[src/rtl/pipe_credit_buffer_pkg.sv]
// Shared defaults and width helpers for the credit-managed landing buffer.
// Every file that sizes pointers or counters from DEPTH imports this package.
package pipe_credit_buffer_pkg;

    localparam int DEFAULT_NUM_BITS = 16;

    // Pointer width for a DEPTH-entry ring; at least one bit.
    function automatic int ptr_width(input int depth);
        return (depth > 1) ? $clog2(depth) : 1;
    endfunction

    // Occupancy/credit width: must also be able to hold the value DEPTH itself.
    function automatic int cnt_width(input int depth);
        return ptr_width(depth) + 1;
    endfunction

endpackage

[src/rtl/pipe_credit_buffer.sv]
// Landing buffer at the tail of a non-stallable delay line. Upstream may only
// launch a word while it holds a credit; a credit returns on every pop.
module pipe_credit_buffer
    import pipe_credit_buffer_pkg::*;
#(
    parameter int NUM_BITS = DEFAULT_NUM_BITS,
    parameter int DEPTH    = 4
) (
    input  logic                         clk,
    input  logic                         rstn,
    input  logic                         issue,
    output logic                         issue_ok,
    input  logic                         in_valid,
    input  logic [NUM_BITS-1:0]          in_data,
    output logic                         out_valid,
    output logic [NUM_BITS-1:0]          out_data,
    input  logic                         out_ready,
    output logic [cnt_width(DEPTH)-1:0]  count,
    output logic                         overflow,
    output logic                         credit_err
);

    localparam int PW = ptr_width(DEPTH);
    localparam int CW = cnt_width(DEPTH);
    localparam logic [CW-1:0] DEPTH_C = CW'(DEPTH);

    logic [NUM_BITS-1:0] mem [DEPTH];

    logic [PW-1:0] wr_ptr_q, wr_ptr_d;
    logic [PW-1:0] rd_ptr_q, rd_ptr_d;
    logic [CW-1:0] count_q, count_d;
    logic [CW-1:0] credits_q, credits_d;
    logic          overflow_q, overflow_d;
    logic          credit_err_q, credit_err_d;

    logic push;
    logic pop;
    logic take;

    always_comb begin
        out_valid = (count_q != '0);
        issue_ok  = (credits_q != '0);
        pop       = out_valid & out_ready;
        // A full buffer can still accept when the head leaves in the same cycle.
        push      = in_valid & ((count_q < DEPTH_C) | pop);
        take      = issue & issue_ok;

        wr_ptr_d     = push ? wr_ptr_q + PW'(1) : wr_ptr_q;
        rd_ptr_d     = pop  ? rd_ptr_q + PW'(1) : rd_ptr_q;

        count_d = count_q;
        case ({push, pop})
            2'b10:   count_d = count_q + CW'(1);
            2'b01:   count_d = count_q - CW'(1);
            default: count_d = count_q;
        endcase

        // Saturate at DEPTH so words forced in without a credit cannot mint extras.
        credits_d = credits_q;
        if (take && !pop) begin
            credits_d = credits_q - CW'(1);
        end else if (pop && !take && (credits_q != DEPTH_C)) begin
            credits_d = credits_q + CW'(1);
        end

        overflow_d   = overflow_q   | (in_valid & ~push);
        credit_err_d = credit_err_q | (issue & ~issue_ok);
    end

    always_ff @(posedge clk or negedge rstn) begin
        if (!rstn) begin
            wr_ptr_q     <= '0;
            rd_ptr_q     <= '0;
            count_q      <= '0;
            credits_q    <= DEPTH_C;
            overflow_q   <= 1'b0;
            credit_err_q <= 1'b0;
        end else begin
            wr_ptr_q     <= wr_ptr_d;
            rd_ptr_q     <= rd_ptr_d;
            count_q      <= count_d;
            credits_q    <= credits_d;
            overflow_q   <= overflow_d;
            credit_err_q <= credit_err_d;
        end
    end

    // Storage carries no reset so it maps onto distributed RAM.
    always_ff @(posedge clk) begin
        if (push) begin
            mem[wr_ptr_q] <= in_data;
        end
    end

    assign out_data   = mem[rd_ptr_q];
    assign count      = count_q;
    assign overflow   = overflow_q;
    assign credit_err = credit_err_q;

endmodule

[config.mk]
export PLATFORM = asap7
export DESIGN_NAME = pipe_credit_buffer
export DESIGN_NICKNAME = d
export VERILOG_FILES = /design/src/rtl/pipe_credit_buffer_pkg.sv /design/src/rtl/pipe_credit_buffer.sv
export SDC_FILE = /design/constraint.sdc
export NUM_CORES = 1
export LEC_CHECK = 0
export ABC_AREA = 1
export BUFFER_PORTS_ARGS = -buffer_cell BUFx2_ASAP7_75t_R
export CORE_MARGIN = 0.5
export CORE_UTILIZATION = 46
export CORNER = BC
export CTS_CLUSTER_SIZE = 28
export DETAILED_ROUTE_END_ITERATION = 8
export GPL_TIMING_DRIVEN = 0
export PLACE_DENSITY = 0.67
export SETUP_SLACK_MARGIN = 5.0
export SLEW_MARGIN = 20
export SYNTH_ARGS = -nofsm -noshare
export SYNTH_HDL_FRONTEND = slang
export SYNTH_SLANG_ARGS = --single-unit
[constraint.sdc]
# times in ps, capacitances in fF
create_clock -name clk -period 490 [get_ports clk]
set_input_delay 147 -clock clk [delete_from_list [all_inputs] [get_ports clk]]
set_output_delay 147 -clock clk [all_outputs]
set_load 1 [all_outputs]
==> summary by stage, run 1 <==
Clocking
The deepest level of the CTS H-tree is 3. For the worst-skew pair, the clock arrives at the later sink with an insertion delay of 47 ps. Post-CTS repair changed the size of 0 cells. After clock tree synthesis, the flow added hold-fix buffers numbering 0. Once the clock tree was built, the setup fixing pass inserted 0 buffers.

The tree built by TritonCTS fans out to 76 sinks. The CTS buffer count is 9. The cell chosen for the clock root is BUFx4_ASAP7_75t_R. The TritonCTS clock tree is built.

The maximum buffer depth of the clock tree is 2. After clock tree synthesis, the clock-pin slew on the worst setup and hold paths is 19 ps.

Power and ir drop
For this design the ratio of total power to cell area is 22700 mW/mm^2. The analysis attributes to cell leakage a power of 35.8 nW. The peak supply drop is 0.00767 V. Total power for the finished layout comes to 1.39 mW.

Setup path
At the worst endpoint, the required time is 343 ps. The kind of launch point of the worst setup path is a flip-flop. Of all nets on the critical path, the largest fanout is 10. The cell depth of the worst flop-to-flop path is 7. The worst setup path is of the reg -> out kind. The startpoint of the worst-slack reg-to-reg timing path is count[2]. The worst-case register-to-register setup slack is approximately 300 ps.

The data arrival time at the worst-slack endpoint is 233 ps. In this run the critical register-to-register path is captured at mem[2][1]. The worst setup path is captured at an output port.

Route
The total number of vias is 3513. In the routed design, unresolved DRC markers number 0. The average wire per cell in the routed design is 1.92 microns. The overall routed net length is 1020 microns. The detailed-route vias per instance is 6.62. The detailed router's first-iteration violation count is 40. The number of iterations in the first detailed-routing pass is 3. The count of nets left with antenna violations once routing finished came out at 0.

Cells and area
The layout has 657 filler cells. The number of antenna cells inserted is 0. In the final layout, the share of cells above drive strength 1 is 29.1%. From synthesis to final layout, the design area changed by 14.6%. Excluding fillers, the count of instances in the completed layout stands at 531. The most common cell after layout, fill and taps aside is NAND2x1_ASAP7_75t_R. In the layout the commonest cells are 90 x NAND2x1_ASAP7_75t_R, 65 x AO21x1_ASAP7_75t_R, 64 x DFFHQNx1_ASAP7_75t_R, 52 x BUFx2_ASAP7_75t_R, 38 x OAI21x1_ASAP7_75t_R. At the end of the flow, the number of nets in the layout was 469.

Yosys
In the synthesized netlist, the number of instances is 383. In this run, distinct cell masters in the synthesized netlist total 28. The post-synthesis instance area is ~53 sq um.

The number of warnings printed during yosys synthesis is 1. The mean post-synth cell area is 0.139 sq um. Synthesis inferred 76 register bits. Sequential cells were found to cover 43.5% of the synthesized design area.

Worst hold path
The worst hold endpoint is mem[2][3]. The number of instances on the worst hold path is 1. The origin of the worst min-delay path is mem[2][3].

The type of the worst min-delay path is reg -> reg.

Flow run
Max-cap violations in this run came to 0.

Timing
The relative slew slack is 84.2%. The hold slack is 34.2 ps. Adding up every negative setup slack in the final design gives 0 ps. The final period utilization is 77.6%.

The final count of hold timing violations is 0. The number of pins with negative max-slew slack in the final report is 0. Derived from the worst setup path, the maximum achievable clock frequency is ~2.6 GHz. Setup repair after global routing left no endpoint under its margin. The number of setup violations in the final report is 0. The transition time at the pin with the least slew margin is 50.6 ps. Clock skew on the completed layout was measured at 2.62 ps. Subtracting the final worst setup slack from the clock period gives 380 ps. The setup slack of the critical path after layout is approximately 110 ps.

Floorplan
The horizontal extent of the die is 11.8 microns. The overall die height is 11.8 microns. The placeable core region is 113 sq um. The initial utilization of the core area, before any placement, comes to 47.4%.

The total die area is 139 sq um. The number of core rows is 39. The top-level I/O count is 44.

Status
The run finished with clean final reports.

Global routing
The total congestion overflow after global routing is 0. Entering global routing, the biggest net connects 14 pins. The total global-route track usage is 9.51%. The first global-routing pass estimated roughly 1600 microns of wire. The via count of the first global-routing pass is approximately 3300.

Place
The number of placed instances with taps included is between 500 and 600. Input and output buffers added on the ports amount to 43. At the end of routability-driven placement, the weighted congestion stood at 0.520. At the placement stage, the worst setup path has a slack of 164 ps. The placed wire-length estimate after detailed placement is 703 microns.
critical path, stage by stage (launching register included):
cell and delay (ps):
DFFASRHQNx1_ASAP7_75t_R 40, BUFx2_ASAP7_75t_R 25, INVx1_ASAP7_75t_R 25, BUFx2_ASAP7_75t_R 31, AO21x1_ASAP7_75t_R 20, AO21x1_ASAP7_75t_R 17
NAND2x1_ASAP7_75t_R 10, BUFx2_ASAP7_75t_R 14
power breakdown:
| part | switching, mW | total, mW | internal (mW) |
|---|---|---|---|
| sequential | 0.0914 | 0.532 | 0.440 |
| clock | 0.0903 | 0.176 | 0.0858 |
| combinational | 0.330 | 0.682 | 0.352 |
final cells by class:
| class | instances | area (sq um) | share of cell area [%] |
|---|---|---|---|
| Timing Repair Buffer | 43 | 3.13 | 5.12 |
| Tie cell | 12 | 0.525 | 0.857 |
| Buffer | 23 | 2.87 | 4.69 |
| Sequential cell | 76 | 23.2 | 37.9 |
| Clock buffer | 12 | 1.59 | 2.60 |
| Multi-Input combinational cell | 267 | 26.5 | 43.3 |
| Clock inverter | 4 | 0.335 | 0.548 |
| Tap cell | 78 | 2.27 | 3.72 |
| Inverter | 16 | 0.744 | 1.21 |
worst max-delay path by stage:
stage,endpoint,startpoint
after global routing,out_data[14],rd_ptr_q[0]
final,out_data[11],rd_ptr_q[0]
after CTS,out_data[14],rd_ptr_q[0]
after floorplan,out_data[5],rd_ptr_q[0]
after detailed placement,out_data[14],rd_ptr_q[0]
after global placement,out_data[14],rd_ptr_q[0]
per-stage QoR:
| stage | util (%) | cell area (sq um) |
|---|---|---|
| after floorplan | - | 53.9 |
| after global placement | 52.7 | 59.3 |
| after detailed placement | 52.7 | 59.3 |
| after CTS | 54.4 | 61.2 |
| after global routing | 54.4 | 61.2 |
| final | 54.4 | 61.2 |
state kept, by name (all words and copies together), names as in the netlist:
signal      count
overflow        1
wr_ptr_q        2
credit_err      1
count           3
mem            64
credits_q       3
rd_ptr_q        2
synthesized netlist by cell type (all sizes together):
master,instances,area (sq um)
AOI211,1,0.175
NOR3,1,0.160
OR5,1,0.117
INV,16,0.744
BUF,23,2.87
NAND2,93,8.31
DFFHQN,64,18.7
AO21,66,5.79
AND2,2,0.175
NAND3,5,0.802
OR2,1,0.175
AND3,1,0.0875
AOI21,3,0.350
DFFASRHQN,12,4.55
OAI21,38,4.43
OA21,32,3.27
XOR2,5,0.802
XNOR2,2,0.321
NOR2,16,1.57
TIEHI,1,0.0437
metal layers:
metal	global-route usage [%]	vias to the layer above	routed length [microns]
M7	0	-	0
M5	3.45	0	32
M1	-	1381	-
M6	0	0	0
M4	1.67	38	52
M2	22.6	1955	433
M3	18.9	139	499
cells by family after synthesis:
family / Yosys count / share of synthesized area [%]
compound gates: 140 / 26.2
other cells: 1 / 0.0819
buf+inv: 39 / 6.77
xor+xnor: 7 / 2.10
flops: 76 / 43.5
simple gates: 120 / 21.3
Note: power is estimated with default switching activity, not from simulation.
==> inputs of run 2 (changes only) <==
--- a/config.mk
+++ b/config.mk
@@ -5,7 +5,7 @@
 export SDC_FILE = /design/constraint.sdc
 export NUM_CORES = 1
 export LEC_CHECK = 0
-export ABC_AREA = 1
+export ABC_AREA = 0
 export BUFFER_PORTS_ARGS = -buffer_cell BUFx2_ASAP7_75t_R
 export CORE_MARGIN = 0.5
 export CORE_UTILIZATION = 46
==> constraint.sdc (replaced) <==
# times in ps, capacitances in fF
create_clock -name clk -period 355 [get_ports clk]
set_input_delay 106.5 -clock clk [delete_from_list [all_inputs] [get_ports clk]]
set_output_delay 106.5 -clock clk [all_outputs]
set_load 1 [all_outputs]
==> run 2 against run 1 <==
  * Sequential power grew 41%
  * Sequential share of layout area is 0.69 points higher
  * Utilization is 0.43 points lower
  * Cell count grew 5.3%
  * Non-clock buffer count is 3 higher
  * Combinational power rose by 29%
  * Via count rose by 4.0%
  * Sequential cell count is the same
  * Clock skew rose by 1.2 ps
  * Critical path type unchanged
  * Critical endpoint is now out_data[8]
  * Largest power group unchanged
==> summary by stage, run 2 <==
Place
After legalization and detailed placement, the total HPWL measured 679 microns. The number of placed instances with taps included is 541. The cell area after placement is ~58 sq um. Prior to clock tree synthesis, the placed netlist has a worst setup slack of ~66 ps. The congestion estimate from routability-driven global placement came to 0.534. The number of buffers inserted by port buffering is 42.

Floorplan
The overall die height is roughly 12 microns. In this run the standard cell core region covers 111 sq um. The die covers 136 sq um. Measured along the x axis, the die boundary spans about 12 microns. The top-level I/O count is 44. The number of core rows is 39. Once the floorplan was initialized, standard cells occupied approximately 47% of the core.

Route
After detailed routing, the M3 layer carries 499 microns of wire. The count of nets left with antenna violations once routing finished came out at 0. After detailed routing, the number of remaining DRC violations is 0.

The routed layout has 3653 vias. The detailed router's first-iteration violation count is 60. Dividing the detail-routed wire length by the instance count gives around 1.9 microns. The detailed-route vias per instance is between 6 and 7. For this block, wires on M2 add up to 430 microns.

After detailed routing, the total wire length is 1040 microns. The number of iterations in the first detailed-routing pass is 4. The M4 routed wirelength is around 82 microns.

Timing
The clock tree skew after final layout is about 3.8 ps. The number of pins with negative max-slew slack in the final report came to 0. Summed over all failing endpoints, the final setup total negative slack is 0 ps. Setup repair after global routing left no endpoint under its margin. The transition time at the pin with the least slew margin is about 50 ps. The time the final worst path needs with I/O delays and setup is 332 ps. The worst path uses 93.5% of the clock period. The final count of hold timing violations was 0. The relative slew slack is 84.3%. Derived from the worst setup path, the maximum achievable clock frequency is 3.01 GHz. The hold slack is 46.3 ps. The setup slack of the critical path after layout is 22.9 ps. Setup violations remaining at the end of the flow were counted as 0.

Worst hold path
The path class of the tightest hold or removal check is reg -> reg. The origin of the worst min-delay path is credit_err.

Clocking
TritonCTS built the clock tree. The cts-stage hold buffer count is 0. The longest clock path from root to sink contains 2 buffers. For this design, the sink count on the clock tree is 76. The deepest level of the CTS H-tree is 3. The clock reaches the later pin of the worst-skew pair after 46 ps. The cell chosen for the clock root is BUFx2_ASAP7_75t_R. Clock-pin slew was measured on the worst setup and hold paths at 27 ps. The number of clock buffers added by TritonCTS is 9.

Power and ir drop
The total power density per cell area is 31100 mW/mm^2. The switching fraction of total power is approximately a third. The combinational share of power is between 40% and 50%. Summing internal, switching and leakage power gives 1.87 mW.

The peak supply drop is 0.0100 V. The share of total power dissipated in the clock network is 13.0%. The static leakage is 34.0 nW. In this run the power spent charging and discharging nets is 0.638 mW. The internal power of the cells totals 1.23 mW. In this run, flip-flops and latches consume 40.0% of the power.

Cells and area
The final standard cell count with taps included and fillers excluded is 559. The finished cells cover between 60 and 70 sq um. The most common cell after layout, fill and taps aside is AO21x1_ASAP7_75t_R. At the end of the flow the core is filled with cells to 54.0%.

The proportion of layout cells with a drive suffix above 1 is 27.7%. The largest register by flop count is mem. After the last flow step, the layout net total stands at a little under 500. The number of fill cells is around 640.

The register with the most flip-flops in the layout has 64 of them. In the layout the commonest cells are 89 x AO21x1_ASAP7_75t_R, 80 x NOR2x1_ASAP7_75t_R, 69 x BUFx2_ASAP7_75t_R, 64 x DFFHQNx1_ASAP7_75t_R, 48 x INVx1_ASAP7_75t_R. The repair_antennas step left the layout with diodes totalling 0. The area added between synthesis and finish is 15.2%.

Setup path
The critical path in this run is classified as reg -> out. Along the worst path, the maximum fanout reaches 10. For the worst setup path, the data required time is between 200 and 250 ps. Setup slack on the worst reg-to-reg path comes out at ~170 ps. In this run the critical register-to-register path is launched from count[2]. At the worst endpoint, the arrival time is 226 ps. The kind of launch point of the worst setup path is a flip-flop. The critical path starts at rd_ptr_q[1]. The element type at the critical path end is an output port.

Yosys
The number of instances in the synthesized netlist is 410. The synthesized netlist occupies a cell area of 52.2 sq um. Sorting the synthesized cells by area gives the leading types as DFFHQNx1_ASAP7_75t_R 36%, AO21x1_ASAP7_75t_R 15%, NOR2x1_ASAP7_75t_R 13%, DFFASRHQNx1_ASAP7_75t_R 8.7%, INVx1_ASAP7_75t_R 4.0%. After synthesis the netlist holds a flip-flop and latch count of 76. The register area share after synthesis is between 40% and 50%. In this run the mean area of a mapped cell was 0.127 sq um. The share of the synthesized area in the top cell type is 35.7%. The most frequent cell after synthesis is AO21x1_ASAP7_75t_R. In the synthesized netlist, the cells that appear most often are 89 x AO21x1_ASAP7_75t_R, 80 x NOR2x1_ASAP7_75t_R, 64 x DFFHQNx1_ASAP7_75t_R, 48 x INVx1_ASAP7_75t_R, 18 x NAND2x1_ASAP7_75t_R. For this run, the number of Yosys warnings is 1. The most used flip-flop cell after synthesis is DFFHQNx1_ASAP7_75t_R. In this run, distinct cell masters in the synthesized netlist total 30.

The biggest area contributor in the post-synthesis netlist is DFFHQNx1_ASAP7_75t_R. After synthesis, the share of flip-flops with an asynchronous set or reset is 15.8%.

Status
The run finished with clean final reports.

Global routing
The largest net degree at the start of global routing is 13. The first global-routing pass estimated 1640 microns of wire. The total congestion overflow after global routing is 0. In the global route stage, overall resource usage came out at 9.72%. The via count of the first global-routing pass is 3342.

Flow run
Max-cap violations in this run came to 0.
[run 2: power groups by stage]
| stage | Clock (mW) | Combinational, mW | Sequential [mW] |
|---|---|---|---|
| 3_5_place_dp | 0 | 0.868 | 0.764 |
| 3_3_place_gp | 0 | 0.863 | 0.762 |
| 2_1_floorplan | 0 | 0.709 | 0.752 |
| 5_1_grt | 0.254 | 0.919 | 0.759 |
| 6_report | 0.242 | 0.878 | 0.748 |
| 4_1_cts | 0.244 | 0.872 | 0.751 |
[run 2: metal layers]
metal,track usage [%],part of all wire (%),up-vias
M1,-,-,1461
M2,23.7,41,1965
M3,18.8,48,190
M4,2.13,7.9,37
M5,3.03,2.4,0
M6,0,0,0
M7,0,0,-
[run 2: repair_timing]
action	4_1_cts	5_1_grt
gates resized for setup	0	0
setup endpoints to repair	0	8
setup buffers	0	2
[run 2: critical path: stages (launching register included)]
cell	delay, ps
DFFASRHQNx1_ASAP7_75t_R	56
INVx1_ASAP7_75t_R	25
BUFx2_ASAP7_75t_R	30
OA211x2_ASAP7_75t_R	33
AO21x1_ASAP7_75t_R	17
BUFx2_ASAP7_75t_R	14
[run 2: cell type report]
class / count / area, sq um / area share [%]
plain buffers: 25 / 2.54 / 4.22
clock buffers: 15 / 1.82 / 3.03
flip-flops and latches: 76 / 23.2 / 38.6
repair buffers: 44 / 3.24 / 5.38
multi-input cells: 259 / 24.3 / 40.3
clock inverters: 1 / 0.102 / 0.170
inverters: 49 / 2.16 / 3.59
tie cells: 12 / 0.525 / 0.873
well taps: 78 / 2.27 / 3.78
[run 2: worst paths after layout]
check,to,cells past startpoint
worst max register to register,mem[3][12],5
worst max-delay path,out_data[8],5
worst min register to register,credit_err,2
max in group asynchronous,credits_q[2],1
worst min-delay path,credit_err,2
min in group asynchronous,count[2],1
[run 2: cells by family (layout without fill, tap and decap cells)]
logic type / count (synthesis) / in the layout / synth area share, %
and+or+nand+nor: 123 / 123 / 21.1
DFF: 76 / 76 / 44.5
buffers and inverters: 74 / 134 / 8.99
xor gates and xnor gates: 4 / 4 / 1.23
other: 1 / 12 / 0.0838
AOI/OAI and AO/OA: 132 / 132 / 24.1
==> inputs of run 3 (changes only) <==
--- a/config.mk
+++ b/config.mk
@@ -8,12 +8,12 @@
 export ABC_AREA = 0
 export BUFFER_PORTS_ARGS = -buffer_cell BUFx2_ASAP7_75t_R
 export CORE_MARGIN = 0.5
-export CORE_UTILIZATION = 46
+export CORE_UTILIZATION = 48
 export CORNER = BC
+export CTS_BUF_LIST = BUFx16f_ASAP7_75t_R
 export CTS_CLUSTER_SIZE = 28
 export DETAILED_ROUTE_END_ITERATION = 8
-export GPL_TIMING_DRIVEN = 0
-export PLACE_DENSITY = 0.67
+export PLACE_DENSITY = 0.69
 export SETUP_SLACK_MARGIN = 5.0
 export SLEW_MARGIN = 20
 export SYNTH_ARGS = -nofsm -noshare
==> run 3 against run 2 <==
  * Routed wire length fell by 20%
  * Maximum frequency rose by 1.3%
  * Non-clock buffer count fell by 22
  * Largest cell class unchanged
==> summary by stage, run 3 (synthesis results as in run 2) <==
Setup path
Across all register-to-register paths, the minimum setup slack is 158 ps. The type of the worst setup path is reg -> out. The cell depth of the worst flop-to-flop path is 5.

The worst setup path is launched from a flip-flop. In this run the critical register-to-register path is launched from count[2]. In this run the worst path has a maximum fanout of 17. The timing startpoint of the critical path is rd_ptr_q[1]. At the worst endpoint, the arrival time is 221 ps. STA classifies the critical path endpoint as an output port. For the worst setup path, the data required time is 249 ps. The endpoint identified for the worst register-to-register timing path is mem[3][14]. The endpoint of the most critical setup path is out_data[7].

Timing
The number of setup violations in the final report is 0. Summed over all failing endpoints, the final setup total negative slack is 0 ps. The routed design could run at a clock period as short as 328 ps. The relative slew slack is 66.1%. The number of pins with negative max-slew slack in the final report is 0. The final count of hold timing violations was 0.

Setup repair after global routing left no endpoint under its margin. Static timing analysis puts the maximum clock frequency at 3.05 GHz. On the final layout, the worst clock skew is approximately 2.2 ps. At the pin with the least slew margin, the transition time is 109 ps.

The final period utilization is 92.3%.

Flow run
Max-cap violations in this run came to 0.

Floorplan
The top-level I/O count is 44. The die covers 131 sq um. For this configuration, the core starts out at a cell density of approximately 50%. The core region is 106 sq um. The number of core rows is 38. The floorplan step set the die height to 11.4 microns. The horizontal extent of the die is 11.4 microns.

Clocking
The cts-stage hold buffer count is 0. The number of setup buffers added after CTS is 0. The CTS buffer count is 9. The TritonCTS clock tree is built. CTS saw 76 sinks. The cell sitting at the root of the clock tree is a BUFx16f_ASAP7_75t_R. The clock-pin slew reported for the worst setup and hold paths after clock tree synthesis is a little over 8 ps. The total of cells resized after clock tree synthesis is 0. The deepest level of the CTS H-tree is 3.

No sink is reached through more buffers than the 2 on the longest clock path. The clock latency on the worst-skew pair is 36 ps.

Power and ir drop
Cell internal power was estimated by the tool at 1.32 mW. Combinational logic burns 42.2% of the power. The switching fraction of total power is 32.2%. Across the VDD grid, the largest voltage drop is approximately 0.0088 V. The switching power summed over all nets is 0.626 mW.

The total power density per cell area is ~33000 mW/mm^2. The share of total power dissipated in sequential elements is 38.8%. The clock network is responsible for 19.1% of the overall power. The analysis attributes to cell leakage a power of 33.4 nW.

Cells and area
The post-route netlist has a little under a quarter of its cells at a drive strength greater than 1. The library cells used most frequently in the layout, excluding fill and tap cells, are 89 x AO21x1_ASAP7_75t_R, 80 x NOR2x1_ASAP7_75t_R, 64 x DFFHQNx1_ASAP7_75t_R, 51 x INVx1_ASAP7_75t_R, 43 x BUFx2_ASAP7_75t_R. The register with the most flip-flops in the layout has 64 of them. Leaving out fill and tap cells, the most frequent cell in the layout is AO21x1_ASAP7_75t_R. The net total in the final layout is 475.

Ranked by flip-flop count, first place goes to mem. The repair_antennas step left the layout with diodes totalling 0. The area added between synthesis and finish is 13.3%. The core utilization of the finished layout is 55.6%.

Route
The detailed router put a total of around 370 microns of wire on M2. The detailed router placed 3352 vias in this run. Detailed routing placed a total of 43 microns of wire on M4. In this run the remaining antenna-violating nets after routing total 0. After the first detailed-routing iteration, the DRC count stood at roughly 120. Summed over all layers, the routed wires come to 828 microns. The number of iterations in the first detailed-routing pass is 3.

The detailed-route vias per instance is 6.28. The number of design rule violations left after detail routing is 0. Dividing the detail-routed wire length by the instance count gives 1.55 microns. The routed design uses 387 microns of M3 wire.

Status
The run finished with clean final reports.

Global routing
Entering global routing, the biggest net connects 41 pins. The first global-routing pass estimated around 1400 microns of wire. For this run, the total global-route usage over all layers was measured as 8.10%.

The total congestion overflow after global routing is 0. The via count of the first global-routing pass is 3116.

Place
The global placer's final weighted congestion is 0.504. The placed wire-length estimate after detailed placement is between 500 and 600 microns. Input and output buffers added on the ports amount to 43.

Worst hold path
In this run the worst hold path is classified as reg -> reg.
==> run 3: cell types whose count changed in the layout (fill, tap and decap cells not counted), moves of 2 or more <==
cell                 change
BUFx2_ASAP7_75t_R       -26
BUFx16f_ASAP7_75t_R      +9
BUFx6f_ASAP7_75t_R       -4
BUFx4f_ASAP7_75t_R       -3
INVx1_ASAP7_75t_R        +3
BUFx24_ASAP7_75t_R       -2
INVx3_ASAP7_75t_R        +2
==> run 3: worst max-delay path: stages (launching register included) <==
cell                     delay, ps
DFFASRHQNx1_ASAP7_75t_R         38
BUFx3_ASAP7_75t_R               26
INVx1_ASAP7_75t_R               39
OA211x2_ASAP7_75t_R             46
AO21x1_ASAP7_75t_R              17
BUFx2_ASAP7_75t_R               14
==> run 3: metal layers <==
metal	GRT usage, %	part of all wire [%]
M2	19.4	45
M3	15.0	47
M4	2.44	5.2
M5	3.24	3.4
M6	0	0
M7	0	0
==> run 3: power groups by stage <==
stage | Clock [mW] | Sequential [mW] | Combinational [mW]
after floorplan | 0 | 0.752 | 0.709
after detailed placement | 0 | 0.763 | 0.822
after global routing | 0.386 | 0.765 | 0.864
final | 0.371 | 0.755 | 0.820
after CTS | 0.375 | 0.756 | 0.826
after global placement | 0 | 0.762 | 0.819
==> run 3: per-stage QoR <==
step | total power, mW | cells | setup WS (ps) | instance area (sq um) | hold slack [ps]
6_report | 1.95 | 534 | 27.3 | 59.1 | 45.9
5_1_grt | 2.02 | 534 | 16.9 | 59.1 | 48.2
4_1_cts | 1.96 | 534 | 26.9 | 59.1 | 46.4
3_5_place_dp | 1.58 | 519 | 67.0 | 55.9 | 46.0
3_3_place_gp | 1.58 | 519 | 67.3 | 55.9 | 45.8
2_1_floorplan | 1.46 | 421 | 106 | 52.7 | 44.9
==> run 3: layout make-up <==
type                    instances  area, sq um
repair buffers                 47         3.54
well taps                      76         2.22
clock buffers                   9         2.89
fillers                       600         47.2
inverters                      49         2.16
multi-input cells             259         24.3
flip-flops and latches         76         23.2
tie cells                      12        0.525
clock inverters                 6        0.335
==> run 3: worst min-delay path by stage <==
stage,start,slack [ps],end,cells after the start
finish,overflow,46,overflow,2
global route,mem[1][0],48,mem[1][0],2
CTS,overflow,46,overflow,2
detailed placement,overflow,46,overflow,2
global placement,overflow,46,overflow,2
floorplan,mem[1][0],45,mem[1][0],2
